### src/rtl/mmio_timer.sv
// mmio_timer: memory-mapped 16-bit interval timer with prescaler, sticky
// done flag and optional auto-reload. Four word registers at BASE..BASE+3:
// CTRL, LOAD, COUNT (read-only) and STATUS.
module mmio_timer #(
  parameter logic [8:0] BASE     = 9'h180,
  parameter int         PRESCALE = 50000,
  parameter int         PW       = 16
) (
  input  logic        clk,
  input  logic        reset,
  input  logic [1:0]  mem_cmd,
  input  logic [8:0]  mem_addr,
  input  logic [15:0] write_data,
  output logic [15:0] read_data,
  output logic        rd_hit,
  output logic        done
);

  localparam logic [1:0]    CMD_READ  = 2'b01;
  localparam logic [1:0]    CMD_WRITE = 2'b10;
  localparam logic [1:0]    REG_CTRL   = 2'd0;
  localparam logic [1:0]    REG_LOAD   = 2'd1;
  localparam logic [1:0]    REG_COUNT  = 2'd2;
  localparam logic [1:0]    REG_STATUS = 2'd3;
  localparam logic [PW-1:0] PS_LAST   = PW'(PRESCALE - 1);

  logic          en_q, en_d;
  logic          auto_q, auto_d;
  logic [15:0]   load_q, load_d;
  logic [15:0]   count_q, count_d;
  logic [PW-1:0] presc_q, presc_d;
  logic          done_q, done_d;

  logic       hit;
  logic       wr_hit;
  logic [1:0] reg_idx;
  logic       tick;

  // Address decode and prescaler terminal-count detection
  always_comb begin
    hit     = (mem_addr[8:2] == BASE[8:2]);
    reg_idx = mem_addr[1:0];
    wr_hit  = hit && (mem_cmd == CMD_WRITE);
    rd_hit  = hit && (mem_cmd == CMD_READ);
    tick    = en_q && (presc_q == PS_LAST);
  end

  // Combinational read mux; zero whenever the read is not for this window
  always_comb begin
    read_data = 16'h0000;
    if (rd_hit) begin
      case (reg_idx)
        REG_CTRL:   read_data = {14'b0, auto_q, en_q};
        REG_LOAD:   read_data = load_q;
        REG_COUNT:  read_data = count_q;
        REG_STATUS: read_data = {15'b0, done_q};
        default:    read_data = 16'h0000;
      endcase
    end
  end

  // Next-state: prescaler and tick effects first, then CPU writes override
  // the fields they touch. A STATUS clear is applied before the tick so an
  // expiry in the same cycle keeps done set.
  always_comb begin
    en_d    = en_q;
    auto_d  = auto_q;
    load_d  = load_q;
    count_d = count_q;
    presc_d = presc_q;
    done_d  = done_q;

    if (en_q) begin
      presc_d = tick ? '0 : presc_q + PW'(1);
    end

    if (wr_hit && (reg_idx == REG_STATUS) && write_data[0]) begin
      done_d = 1'b0;
    end

    if (tick) begin
      if (count_q > 16'd1) begin
        count_d = count_q - 16'd1;
      end else begin
        // count is 1 (normal expiry) or 0 (timer loaded with zero)
        done_d = 1'b1;
        if (auto_q && (count_q == 16'd1)) begin
          count_d = load_q;
        end else begin
          count_d = 16'd0;
          if (!auto_q) begin
            en_d = 1'b0;
          end
        end
      end
    end

    if (wr_hit && (reg_idx == REG_CTRL)) begin
      en_d    = write_data[0];
      auto_d  = write_data[1];
      presc_d = '0;
    end

    if (wr_hit && (reg_idx == REG_LOAD)) begin
      load_d  = write_data;
      count_d = write_data;
      presc_d = '0;
    end
  end

  // State registers with synchronous reset; reset masks any bus write
  always_ff @(posedge clk) begin
    if (reset) begin
      en_q    <= 1'b0;
      auto_q  <= 1'b0;
      load_q  <= 16'd0;
      count_q <= 16'd0;
      presc_q <= '0;
      done_q  <= 1'b0;
    end else begin
      en_q    <= en_d;
      auto_q  <= auto_d;
      load_q  <= load_d;
      count_q <= count_d;
      presc_q <= presc_d;
      done_q  <= done_d;
    end
  end

  assign done = done_q;

endmodule
### config.mk
export PLATFORM = ihp-sg13g2
export DESIGN_NAME = mmio_timer
export DESIGN_NICKNAME = d
export VERILOG_FILES = /design/src/rtl/mmio_timer.sv
export SDC_FILE = /design/constraint.sdc
export NUM_CORES = 1
export LEC_CHECK = 0
export BUFFER_PORTS_ARGS = -buffer_cell sg13g2_buf_4
export CAP_MARGIN = 10
export CORE_ASPECT_RATIO = 0.75
export CORE_MARGIN = 20
export CORE_UTILIZATION = 53
export DETAILED_ROUTE_END_ITERATION = 10
export GPL_ROUTABILITY_DRIVEN = 1
export PLACE_DENSITY = 0.79
export SLEW_MARGIN = 0
export SYNTH_ARGS = -nofsm -noshare
export SYNTH_HDL_FRONTEND = slang
export SYNTH_SLANG_ARGS = --single-unit
### constraint.sdc
create_clock -name clk -period 1.25 [get_ports clk]
set_input_delay 0.0625 -clock clk [delete_from_list [all_inputs] [get_ports clk]]
set_output_delay 0.0625 -clock clk [all_outputs]
set_load 0.1 [all_outputs]
==> results of run 1 <==
[flip-flops by register name (all words and copies together), names as in the netlist]
name	cells
count_q	16
load_q	16
presc_q	16
auto_q	1
done	1
en_q	1
[cell usage after synthesis (4+ instances only)]
cell and number:
a21o_1 6, a21oi_1 33, a221oi_1 12, a22oi_1 19, and3_1 5, buf_1 17, dfrbpq_1 51, inv_1 13
nand2_1 51, nand2b_1 9, nand3_1 16, nand3b_1 4, nand4_1 8, nor2_1 39, nor2b_1 4, nor3_1 8
nor4_2 6, o21ai_1 28, xnor2_1 12, xor2_1 7
[final cells by class]
type	instances	area, µm²
timing repair buffer	149	1750
clock buffer	11	145
multi-input combinational	287	2930
fill	470	2540
tie	51	370
clock inverter	5	27.2
sequential	51	2510
inverter	13	70.8
[routing by layer]
layer / vias to the layer above / global-route usage / routed length [µm]
Metal1: 1696 / - / -
Metal5: - / 0 / 20
Metal4: 3 / 0.00196 / 696
Metal2: 1523 / 0.192 / 6450
Metal3: 147 / 0.149 / 6480
[worst min path at each step]
stage	slack, ps	from	end	depth (start not counted)
2_1_floorplan	160	write_data[0]	en_q	2
3_3_place_gp	220	reset	auto_q	2
3_5_place_dp	220	reset	done	2
4_1_cts	3	write_data[10]	load_q[10]	3
5_1_grt	-3	write_data[1]	auto_q	3
6_report	10	write_data[7]	load_q[7]	3
[logic make-up after synthesis]
family                 Yosys count
AND/OR/NAND/NOR                168
AO/OA/AOI/OAI                   98
flip-flops                      51
buffers and inverters           37
XOR/XNOR                        19
multiplexers                     2
other                            1
[worst max-delay path, stage by stage (launching register included)]
cell and delay [ps]:
dfrbpq_1 200, nor4_2 170, buf_1 100, and4_1 160, and3_2 180, buf_8 100
a21o_1 100, a221oi_1 80, nor3_2 90
[through the flow]
| step | TNS (ps) | setup WS (ps) |
|---|---|---|
| after global placement | -13.0 | -11.6 |
| after global routing | -2040 | -127 |
| after detailed placement | -425 | -76.1 |
| final | -636 | -74.1 |
| after floorplan | -2860 | -210 |
| after CTS | -54.7 | -20.3 |
[repair_timing]
item                                   CTS  global route
endpoints found under the hold margin   11             1
pin swaps                                6            19
setup buffers                            5            14
hold buffers                            10             1
resized for setup                       14            23
setup endpoints to repair               14            31
cloned                                   0             0
[power by group]
group,switching [W],internal (W),total (W)
Clock,0.000378,0.000296,0.000674
Combinational,0.0000802,0.0000826,0.000163
Sequential,0.000000224,0.00220,0.00220
Total,0.000458,0.00258,0.00303
==> impl_results.md, run 1 <==
* Die area at 0.0207 mm²
* Fin util at 0.755
* Req. time, crit path at 1360 ps
* N_taps at 0
* Reg-to-Reg Start: count_q[10]
* Area after DPL at 0.00713 mm²
* Final instance area at 0.00781 mm²
* FP Rows at 23
* Worst clock skew at 7.73 ps
* Yosys top cell by area: dfrbpq_1
* Non-filler cells, final at 567
* Max-fanout violation count at 0
* Critical path capture point: count_q[4]
* Synthesis Warnings at 1
* Vias/cell at 5.94
* GR Overflow Total at 0
* Initial antenna violation count at 0
* Post-Syn Area per Cell at 15.1 µm²
* Setup CP Type: reg -> reg
* CTS max path bufs at 2
* CTS tree: built
* Pwr/cell area at 388 mW/mm²
* Commonest non-fill, non-tap cell in the layout: buf_1
* Critical path startpoint category: flop
* Hold Path Class: in -> reg
* Vias at 3369
* Cell area after synthesis at 0.00569 mm²
* Fin. Hold Viols at 0
* Max-slew headroom at 0.896
* Prevailing post-synth register cell: dfrbpq_1
* Post-synthesis simple-gate area fraction at 0.270
* Seq cells post-synth at 51
* CTS clk-pin slew, worst paths at 50 ps
* H-tree depth at 3
* Post-Route WL at 13600 µm
* Share of layout cells above drive strength 1 at 0.210
* Number of DRC markers in iteration 0 at 201
* Status: finished with violations
* Area growth syn-to-layout at 37.3%
* Routed len/inst at 24.1 µm
* Post-Synthesis Cells at 376
* Die X at 160 µm
* Worst Tran Pin Value at 260 ps
* Clk Latency, worst-skew pair at 240 ps
* Largest net degree at the start of global routing at 9
* Worst setup margin at -74.1 ps
* Seq/Total Area, Yosys at 0.439
* Peak supply drop at 4.86 mV
* HPWL Detailed at 10200 µm
* GR Util All Layers at 0.0847
* Cts bufs inserted at 9
* Reg2reg setup slack at -70 ps
* Largest cells by area after synthesis: dfrbpq_1 (44%), nand2_1 (6.5%), a21oi_1 (5.3%)
* Ant diodes at 0
* Max Clock Freq at 755 MHz
* Worst Path Arrival at 1430 ps
* First-pass GRT wire length at 20600 µm
* Port bufs at 46
* # Max-Cap Violations at 0
* Clk sinks at 51
* Period utilization at 1.06
* R2R Path End: count_q[4]
* DRC Markers at 0
* Leak pwr at 209 nW
* Crit path max fanout at 8
* Final max-slew violation count at 0
* Routed Antenna Nets at 0
* Post-synthesis xor/xnor area fraction at 0.0485
* Post-synthesis compound-gate area fraction at 0.178
* # setup viols final at 17
* DRT Pass-1 Iters at 4
* Final #Nets at 591
* IO Pins at 47
* Failing checks: setup timing
* Overall Power at 0.00303 W
* Mux share of post-synthesis cell area at 0.00989
* Crit path capture type: flop
* Final Critical Period at 1320 ps
* Reg2reg path depth at 8
* Largest family of logic cells by synthesized area: simple AND/OR/NAND/NOR gates
* Die height at 130 µm
* Synth unique cells at 35
* Most frequent cells in the layout: buf_1 (61), buf_4 (58), tiehi (51)
* RSZ-0062 raised after global routing: true
* Vias in the first global route at 3281
* Crit. Startpoint: count_q[10]
* Core Area at 0.0103 mm²
* Root Driver: buf_4
* WHS at 12.7 ps
* Placed insts at 521
* Starting density of the core at 0.550
* GP Congestion at 0.574
* Area share of the largest cell type after synthesis at 0.439
(Power assumes the default switching activity.)
==> run 2: changes to the inputs <==
--- a/config.mk
+++ b/config.mk
@@ -13,6 +13,7 @@
 export DETAILED_ROUTE_END_ITERATION = 10
 export GPL_ROUTABILITY_DRIVEN = 1
 export PLACE_DENSITY = 0.79
+export SKIP_LAST_GASP = 1
 export SLEW_MARGIN = 0
 export SYNTH_ARGS = -nofsm -noshare
 export SYNTH_HDL_FRONTEND = slang
==> constraint.sdc (replaced) <==
create_clock -name clk -period 1.13 [get_ports clk]
set_input_delay 0.0565 -clock clk [delete_from_list [all_inputs] [get_ports clk]]
set_output_delay 0.0565 -clock clk [all_outputs]
set_load 0.1 [all_outputs]
==> run 2 against run 1 <==
Against the previous run:
- maximum frequency down 1.3%
- power up 11%
- first-iteration DRC count up 16%
- largest power group unchanged
- clock skew up 1.2 ps
- critical path depth up 1
- highest routed layer unchanged
- global-route usage up 0.63 points
- non-clock buffer count up 35
- the run still ends with setup timing unresolved
- worst setup slack worse by 140 ps
- final area up 6.4%
- cell count up 6.2%
==> impl_results.md, run 2 (synthesized netlist as in run 1, its figures left out) <==
* Non-filler cells, final at 602 (+6.2%)
* CTS max path bufs at 2 (unchanged)
* Worst clock skew at 8.96 ps (+1.23 ps)
* Crit path cell chain: nor4_2 -> buf_2 -> nand3_1 -> buf_2 -> buf_1 -> nor2_2 -> xnor2_1 -> a221oi_1 -> nor3_1
* Fillers at 419 (-11%)
* GR Util All Layers at 0.0910 (+0.00625)
* GR Overflow Total at 0 (unchanged)
* IO Pins at 47 (unchanged)
* Placed insts at 556 (+6.7%)
* Reg-to-Reg Start: count_q[6]
* Buf/Inv on CP at 3 (+1)
* Most frequent cells in the layout: buf_1 (87), buf_4 (56), tiehi (51)
* Vias/cell at 5.89 (-0.84%)
* Worst Path Arrival at 1450 ps (+20 ps)
* Setup CP Type: reg -> reg
* Sequential Area at 0.00251 mm² (about the same)
* Max-fanout violation count at 0 (unchanged)
* Req. time, crit path at 1240 ps (-120 ps)
* Vias in the first global route at 3467 (+5.7%)
* # Max-Cap Violations at 0 (unchanged)
* Crit. Startpoint: count_q[6]
* Max Clock Freq at 745 MHz (-1.3%)
* Peak supply drop at 14.4 mV (+200%)
* Failing checks: setup timing
* Period utilization at 1.19 (+0.128)
* Metal3 routed WL at 5900 µm (-8.8%)
* Port bufs at 46 (unchanged)
* Clk sinks at 51 (unchanged)
* Reg2reg setup slack at -210 ps (-140 ps)
* Top Registers: count_q: 16 flops, load_q: 16 flops, presc_q: 16 flops
* Die X at 160 µm (unchanged)
* Vias at 3547 (+5.3%)
* # setup viols final at 23 (+6)
* CP most frequent cell: buf_2
* Reg2reg path depth at 9 (+1)
* Leak pwr at 193 nW (-7.6%)
* Area growth syn-to-layout at 46.1%
* Ant diodes at 0 (unchanged)
* Pwr/cell area at 406 mW/mm² (+4.6%)
* Die height at 130 µm (unchanged)
* Fin. Hold Viols at 0 (unchanged)
* DRC Markers at 0 (unchanged)
* GP Congestion at 0.510 (-11%)
* Critical path startpoint category: flop
* Crit path max fanout at 3 (-5)
* FP Rows at 23 (unchanged)
* Routed wl Metal4 at 1010 µm (+45%)
* Final #Nets at 626 (+5.9%)
* CTS clk-pin slew, worst paths at 60 ps (about the same)
* Worst stage delay on the critical path at 230 ps (+30 ps)
* Starting density of the core at 0.550 (unchanged)
* First-pass GRT wire length at 22100 µm (+7.1%)
* Overall Power at 0.00338 W (+11%)
* Initial antenna violation count at 0 (unchanged)
* Largest net degree at the start of global routing at 9 (unchanged)
* Routed len/inst at 23.7 µm (-1.6%)
* Core Area at 0.0103 mm² (unchanged)
* Critical path capture point: count_q[13]
* Max-slew headroom at 0.890 (-0.00595)
* Final max-slew violation count at 0 (unchanged)
* Number of DRC markers in iteration 0 at 233 (+16%)
* Commonest non-fill, non-tap cell in the layout: buf_1
* Crit path capture type: flop
* Hold Path Class: in -> reg
* Worst Tran Pin Value at 275 ps (+14.9 ps)
* Stages on worst setup path at 9 (+1)
* Multi-input logic area at 0.00302 mm² (+2.8%)
* CTS tree: built
* Post-Route WL at 14300 µm (+4.5%)
* Root Driver: buf_4
* Clk Latency, worst-skew pair at 240 ps (about the same)
* Share of layout cells above drive strength 1 at 0.249 (+0.0393)
* Status: finished with violations
* Routed Antenna Nets at 0 (unchanged)
* Cts bufs inserted at 9 (unchanged)
* Top delay family on crit path: simple AND/OR/NAND/NOR gates
* Worst setup margin at -212 ps (-138 ps)
* R2R Path End: count_q[13]
* Die area at 0.0207 mm² (unchanged)
* CP max-delay cell: nor4_2
* RSZ-0062 raised after global routing: true
* HPWL Detailed at 10700 µm (+5.0%)
* Metal2 wire length at 7250 µm (+12%)
* N_taps at 0 (unchanged)
* DRT Pass-1 Iters at 4 (unchanged)
* WHS at 67.1 ps (+54.3 ps)
* H-tree depth at 3 (unchanged)
* Final Critical Period at 1340 ps (+17.7 ps)
run 2: cell count changes in the layout (fill, tap and decap cells not counted), moves of 2 or more:
cell / change
buf_8: +10
nor2_1: -16
buf_4: -2
buf_1: +26
nor2_2: +16
nand2_1: -3
nand2_2: +3
run 2: metal layers:
metal   GRT usage  share of wire  vias to the layer above
Metal5          0         0.0060                        -
Metal2      0.228           0.51                     1560
Metal3      0.143           0.41                      206
Metal1          -              -                     1771
Metal4    0.00261          0.071                       10
run 2: power by group:
part	internal [W]	switching, W
clock network	0.000327	0.000432
logic	0.0000983	0.0000896
registers	0.00243	0.000000254
run 2: timing repair:
item / CTS / global route
setup buffers: 10 / 9
resized for setup: 25 / 22
hold buffers: 12 / 0
cloned: 0 / 0
endpoints found under the hold margin: 16 / 0
pin swaps: 19 / 11
setup endpoints to repair: 22 / 43
run 2: cell type report:
class,instances,area share
clock buffer,11,0.0175
tie,51,0.0446
inverter,13,0.00852
timing repair buffer,184,0.260
multi-input combinational,287,0.363
sequential,51,0.303
clock inverter,5,0.00328
run 2: how the worst min path moves through the flow:
stage,from,to,depth (start not counted)
floorplan,write_data[0],en_q,2
global placement,reset,count_q[12],2
detailed placement,reset,count_q[0],2
CTS,write_data[10],load_q[10],4
global route,write_data[14],load_q[14],4
finish,write_data[10],load_q[10],4
run 2: stage by stage:
step	util	TNS (ps)	area, µm²	setup WS, ps
2_1_floorplan	-	-2600	6170	-184
3_3_place_gp	0.728	-1500	7530	-104
3_5_place_dp	0.728	-2930	7530	-179
4_1_cts	0.786	-1890	8140	-141
5_1_grt	0.803	-4860	8310	-271
6_report	0.803	-3100	8310	-212
run 2: worst reg2reg max path, delay by kind of cell (launching register included):
kind / cells / stage delay [ps]
xor gates and xnor gates: 1 / 100
AOI/OAI and AO/OA: 1 / 80
buffers and inverters: 3 / 340
and+or+nand+nor: 4 / 500
DFF: 1 / 200
==> run 3: changes to the inputs <==
--- a/config.mk
+++ b/config.mk
@@ -13,6 +13,7 @@
 export DETAILED_ROUTE_END_ITERATION = 10
 export GPL_ROUTABILITY_DRIVEN = 1
 export PLACE_DENSITY = 0.79
+export REMOVE_ABC_BUFFERS = 1
 export SKIP_LAST_GASP = 1
 export SLEW_MARGIN = 0
 export SYNTH_ARGS = -nofsm -noshare
==> run 3 against run 2 <==
Against the previous run:
- the run ends with hold timing, setup timing unresolved
- global-route usage rose by 0.22 points
- worst setup slack lost 28 ps
- register-to-register slack worse by 30 ps
- clock skew increased by 1.8 ps
- wire length grew 4.0%
- critical path type unchanged
- largest cell class unchanged
==> impl_results.md, run 3 (synthesized netlist as in run 1, its figures left out) <==
* Max Clock Freq at 730 MHz (-2.1%)
* CTS tree: built
* Largest net degree at the start of global routing at 9 (unchanged)
* Cts bufs inserted at 9 (unchanged)
* CP most frequent cell: buf_2
* Status: finished with violations
* Routed len/inst at 24.0 µm (+1.2%)
* Crit path max fanout at 3 (unchanged)
* Number of DRC markers in iteration 0 at 371 (+59%)
* First-pass GRT wire length at 22600 µm (+2.5%)
* Clk Latency, worst-skew pair at 240 ps (about the same)
* Commonest non-fill, non-tap cell in the layout: buf_1
* DRT Pass-1 Iters at 5 (+1)
* Die area at 0.0207 mm² (unchanged)
* Area growth syn-to-layout at 49.8%
* Clk sinks at 51 (unchanged)
* Vias/cell at 5.97 (+1.3%)
* Reg-to-Reg Start: count_q[8]
* Leak pwr at 188 nW (-2.8%)
* Worst Path Arrival at 1490 ps (+40 ps)
* H-tree depth at 3 (unchanged)
* Starting density of the core at 0.550 (unchanged)
* GR Util All Layers at 0.0932 (+0.00223)
* IO Pins at 47 (unchanged)
* Period utilization at 1.21 (+0.0250)
* Hold Path Class: in -> reg
* GP Congestion at 0.567 (+11%)
* Overall Power at 0.00336 W (-0.51%)
* Die X at 160 µm (unchanged)
* FP Rows at 23 (unchanged)
* Core Area at 0.0103 mm² (unchanged)
* Req. time, crit path at 1250 ps (about the same)
* Routed Antenna Nets at 0 (unchanged)
* Final max-slew violation count at 0 (unchanged)
* Reg2reg path depth at 7 (-2)
* Failing checks: hold timing, setup timing
* Peak supply drop at 6.93 mV (-52%)
* Max-fanout violation count at 0 (unchanged)
* N_taps at 0 (unchanged)
* Port bufs at 46 (unchanged)
* Critical path startpoint category: flop
* Post-Route WL at 14800 µm (+4.0%)
* Vias in the first global route at 3614 (+4.2%)
* Worst Hold End: load_q[2]
* Dpl ws at -160 ps (+19.9 ps)
* Pwr/cell area at 394 mW/mm² (-3.0%)
* Die height at 130 µm (unchanged)
* Worst clock skew at 10.8 ps (+1.79 ps)
* Final Critical Period at 1370 ps (+28.2 ps)
* HPWL Detailed at 10800 µm (+1.0%)
* Initial antenna violation count at 0 (unchanged)
* CTS max path bufs at 2 (unchanged)
* GR Overflow Total at 0 (unchanged)
* CP max-delay cell: dfrbpq_1
* Root Driver: buf_4
* Worst stage delay on the critical path at 200 ps (-30 ps)
* Max-slew headroom at 0.902 (+0.0121)
* Crit. Startpoint: count_q[8]
* # Max-Cap Violations at 0 (unchanged)
* Worst setup margin at -240 ps (-28.2 ps)
* Hold Crit Depth at 3 (-1)
* Fin. Hold Viols at 1 (+1)
* Share of layout cells above drive strength 1 at 0.247 (-0.00200)
* Crit path capture type: flop
* WHS at -4.60 ps (-71.7 ps)
* Reg2reg setup slack at -240 ps (-30 ps)
* Vias at 3694 (+4.1%)
* RSZ-0062 raised after global routing: true
* # setup viols final at 23 (unchanged)
* Hold Crit Start: write_data[2]
* Top Registers: count_q: 16 flops, load_q: 16 flops, presc_q: 16 flops
* Ant diodes at 0 (unchanged)
* R2R Path End: count_q[10]
* Final #Nets at 645 (+3.0%)
* Crit path cell chain: nor4_2 -> buf_2 -> nand4_1 -> buf_2 -> a221oi_1 -> a21o_1 -> a21oi_2
* Setup CP Type: reg -> reg
* CTS clk-pin slew, worst paths at 60 ps (about the same)
* DRC Markers at 0 (unchanged)
* Most frequent cells in the layout: buf_1 (98), tiehi (51), buf_4 (48)
* Worst Tran Pin Value at 245 ps (-30.2 ps)
-- run 3: cell types whose count changed in the layout (fill, tap and decap cells not counted), moves of 2 or more --
cell / change
nor3_1: -2
buf_8: +8
buf_4: -8
nor2_2: -2
buf_2: +6
nor2_1: +2
dfrbpq_2: -4
nor3_2: +2
buf_1: +11
dfrbpq_1: +4
-- run 3: worst max-delay path, delay by kind of cell (launching register included) --
kind	cells	cell delay [ps]
compound gates	3	350
buf+inv	2	290
flops	1	200
simple gates	2	400
-- run 3: layer usage --
metal / wire (µm) / up-vias / global-route usage
Metal5: 38 / - / 0
Metal4: 951 / 10 / 0.000870
Metal1: - / 1821 / -
Metal3: 6530 / 212 / 0.149
Metal2: 7310 / 1651 / 0.232
-- run 3: report_power, final --
| part | switching (W) | total (W) | internal, W |
|---|---|---|---|
| Sequential | 0.000000249 | 0.00243 | 0.00243 |
| Combinational | 0.0000930 | 0.000193 | 0.000100 |
| Clock | 0.000429 | 0.000737 | 0.000308 |
-- run 3: final cells by class --
| cell class | instances | area, µm² |
|---|---|---|
| repair buffers | 203 | 2380 |
| clock buffers | 9 | 131 |
| multi-input cells | 287 | 3030 |
| tie cells | 51 | 370 |
| clock inverters | 5 | 27.2 |
| flip-flops and latches | 51 | 2510 |
| fillers | 392 | 1830 |
| inverters | 13 | 70.8 |
-- run 3: how the worst max path moves through the flow --
| stage | endpoint | slack, ps |
|---|---|---|
| 4_1_cts | count_q[2] | -130 |
| 3_3_place_gp | count_q[9] | -160 |
| 3_5_place_dp | count_q[2] | -160 |
| 6_report | count_q[10] | -240 |
| 5_1_grt | count_q[10] | -270 |
| 2_1_floorplan | count_q[2] | -1070 |
-- run 3: repair_timing --
| item | in CTS | in global routing |
|---|---|---|
| endpoints found under the setup margin | 35 | 44 |
| pin swaps | 32 | 37 |
| setup buffers | 14 | 10 |
| resized for setup | 30 | 55 |
| hold endpoints to repair | 11 | 1 |
| hold buffers | 11 | 1 |
-- run 3: metrics by stage --
stage | setup TNS [ps] | cell area (µm²) | hold WS [ps] | util | std cells
after floorplan | -34860 | 5820 | 109 | - | 402
after global placement | -2030 | 7560 | 237 | 0.730 | 573
after detailed placement | -3240 | 7560 | 236 | 0.730 | 573
after CTS | -1860 | 8150 | 0.228 | 0.788 | 612
after global routing | -5350 | 8520 | -16.4 | 0.823 | 619
final | -3470 | 8520 | -4.60 | 0.823 | 619
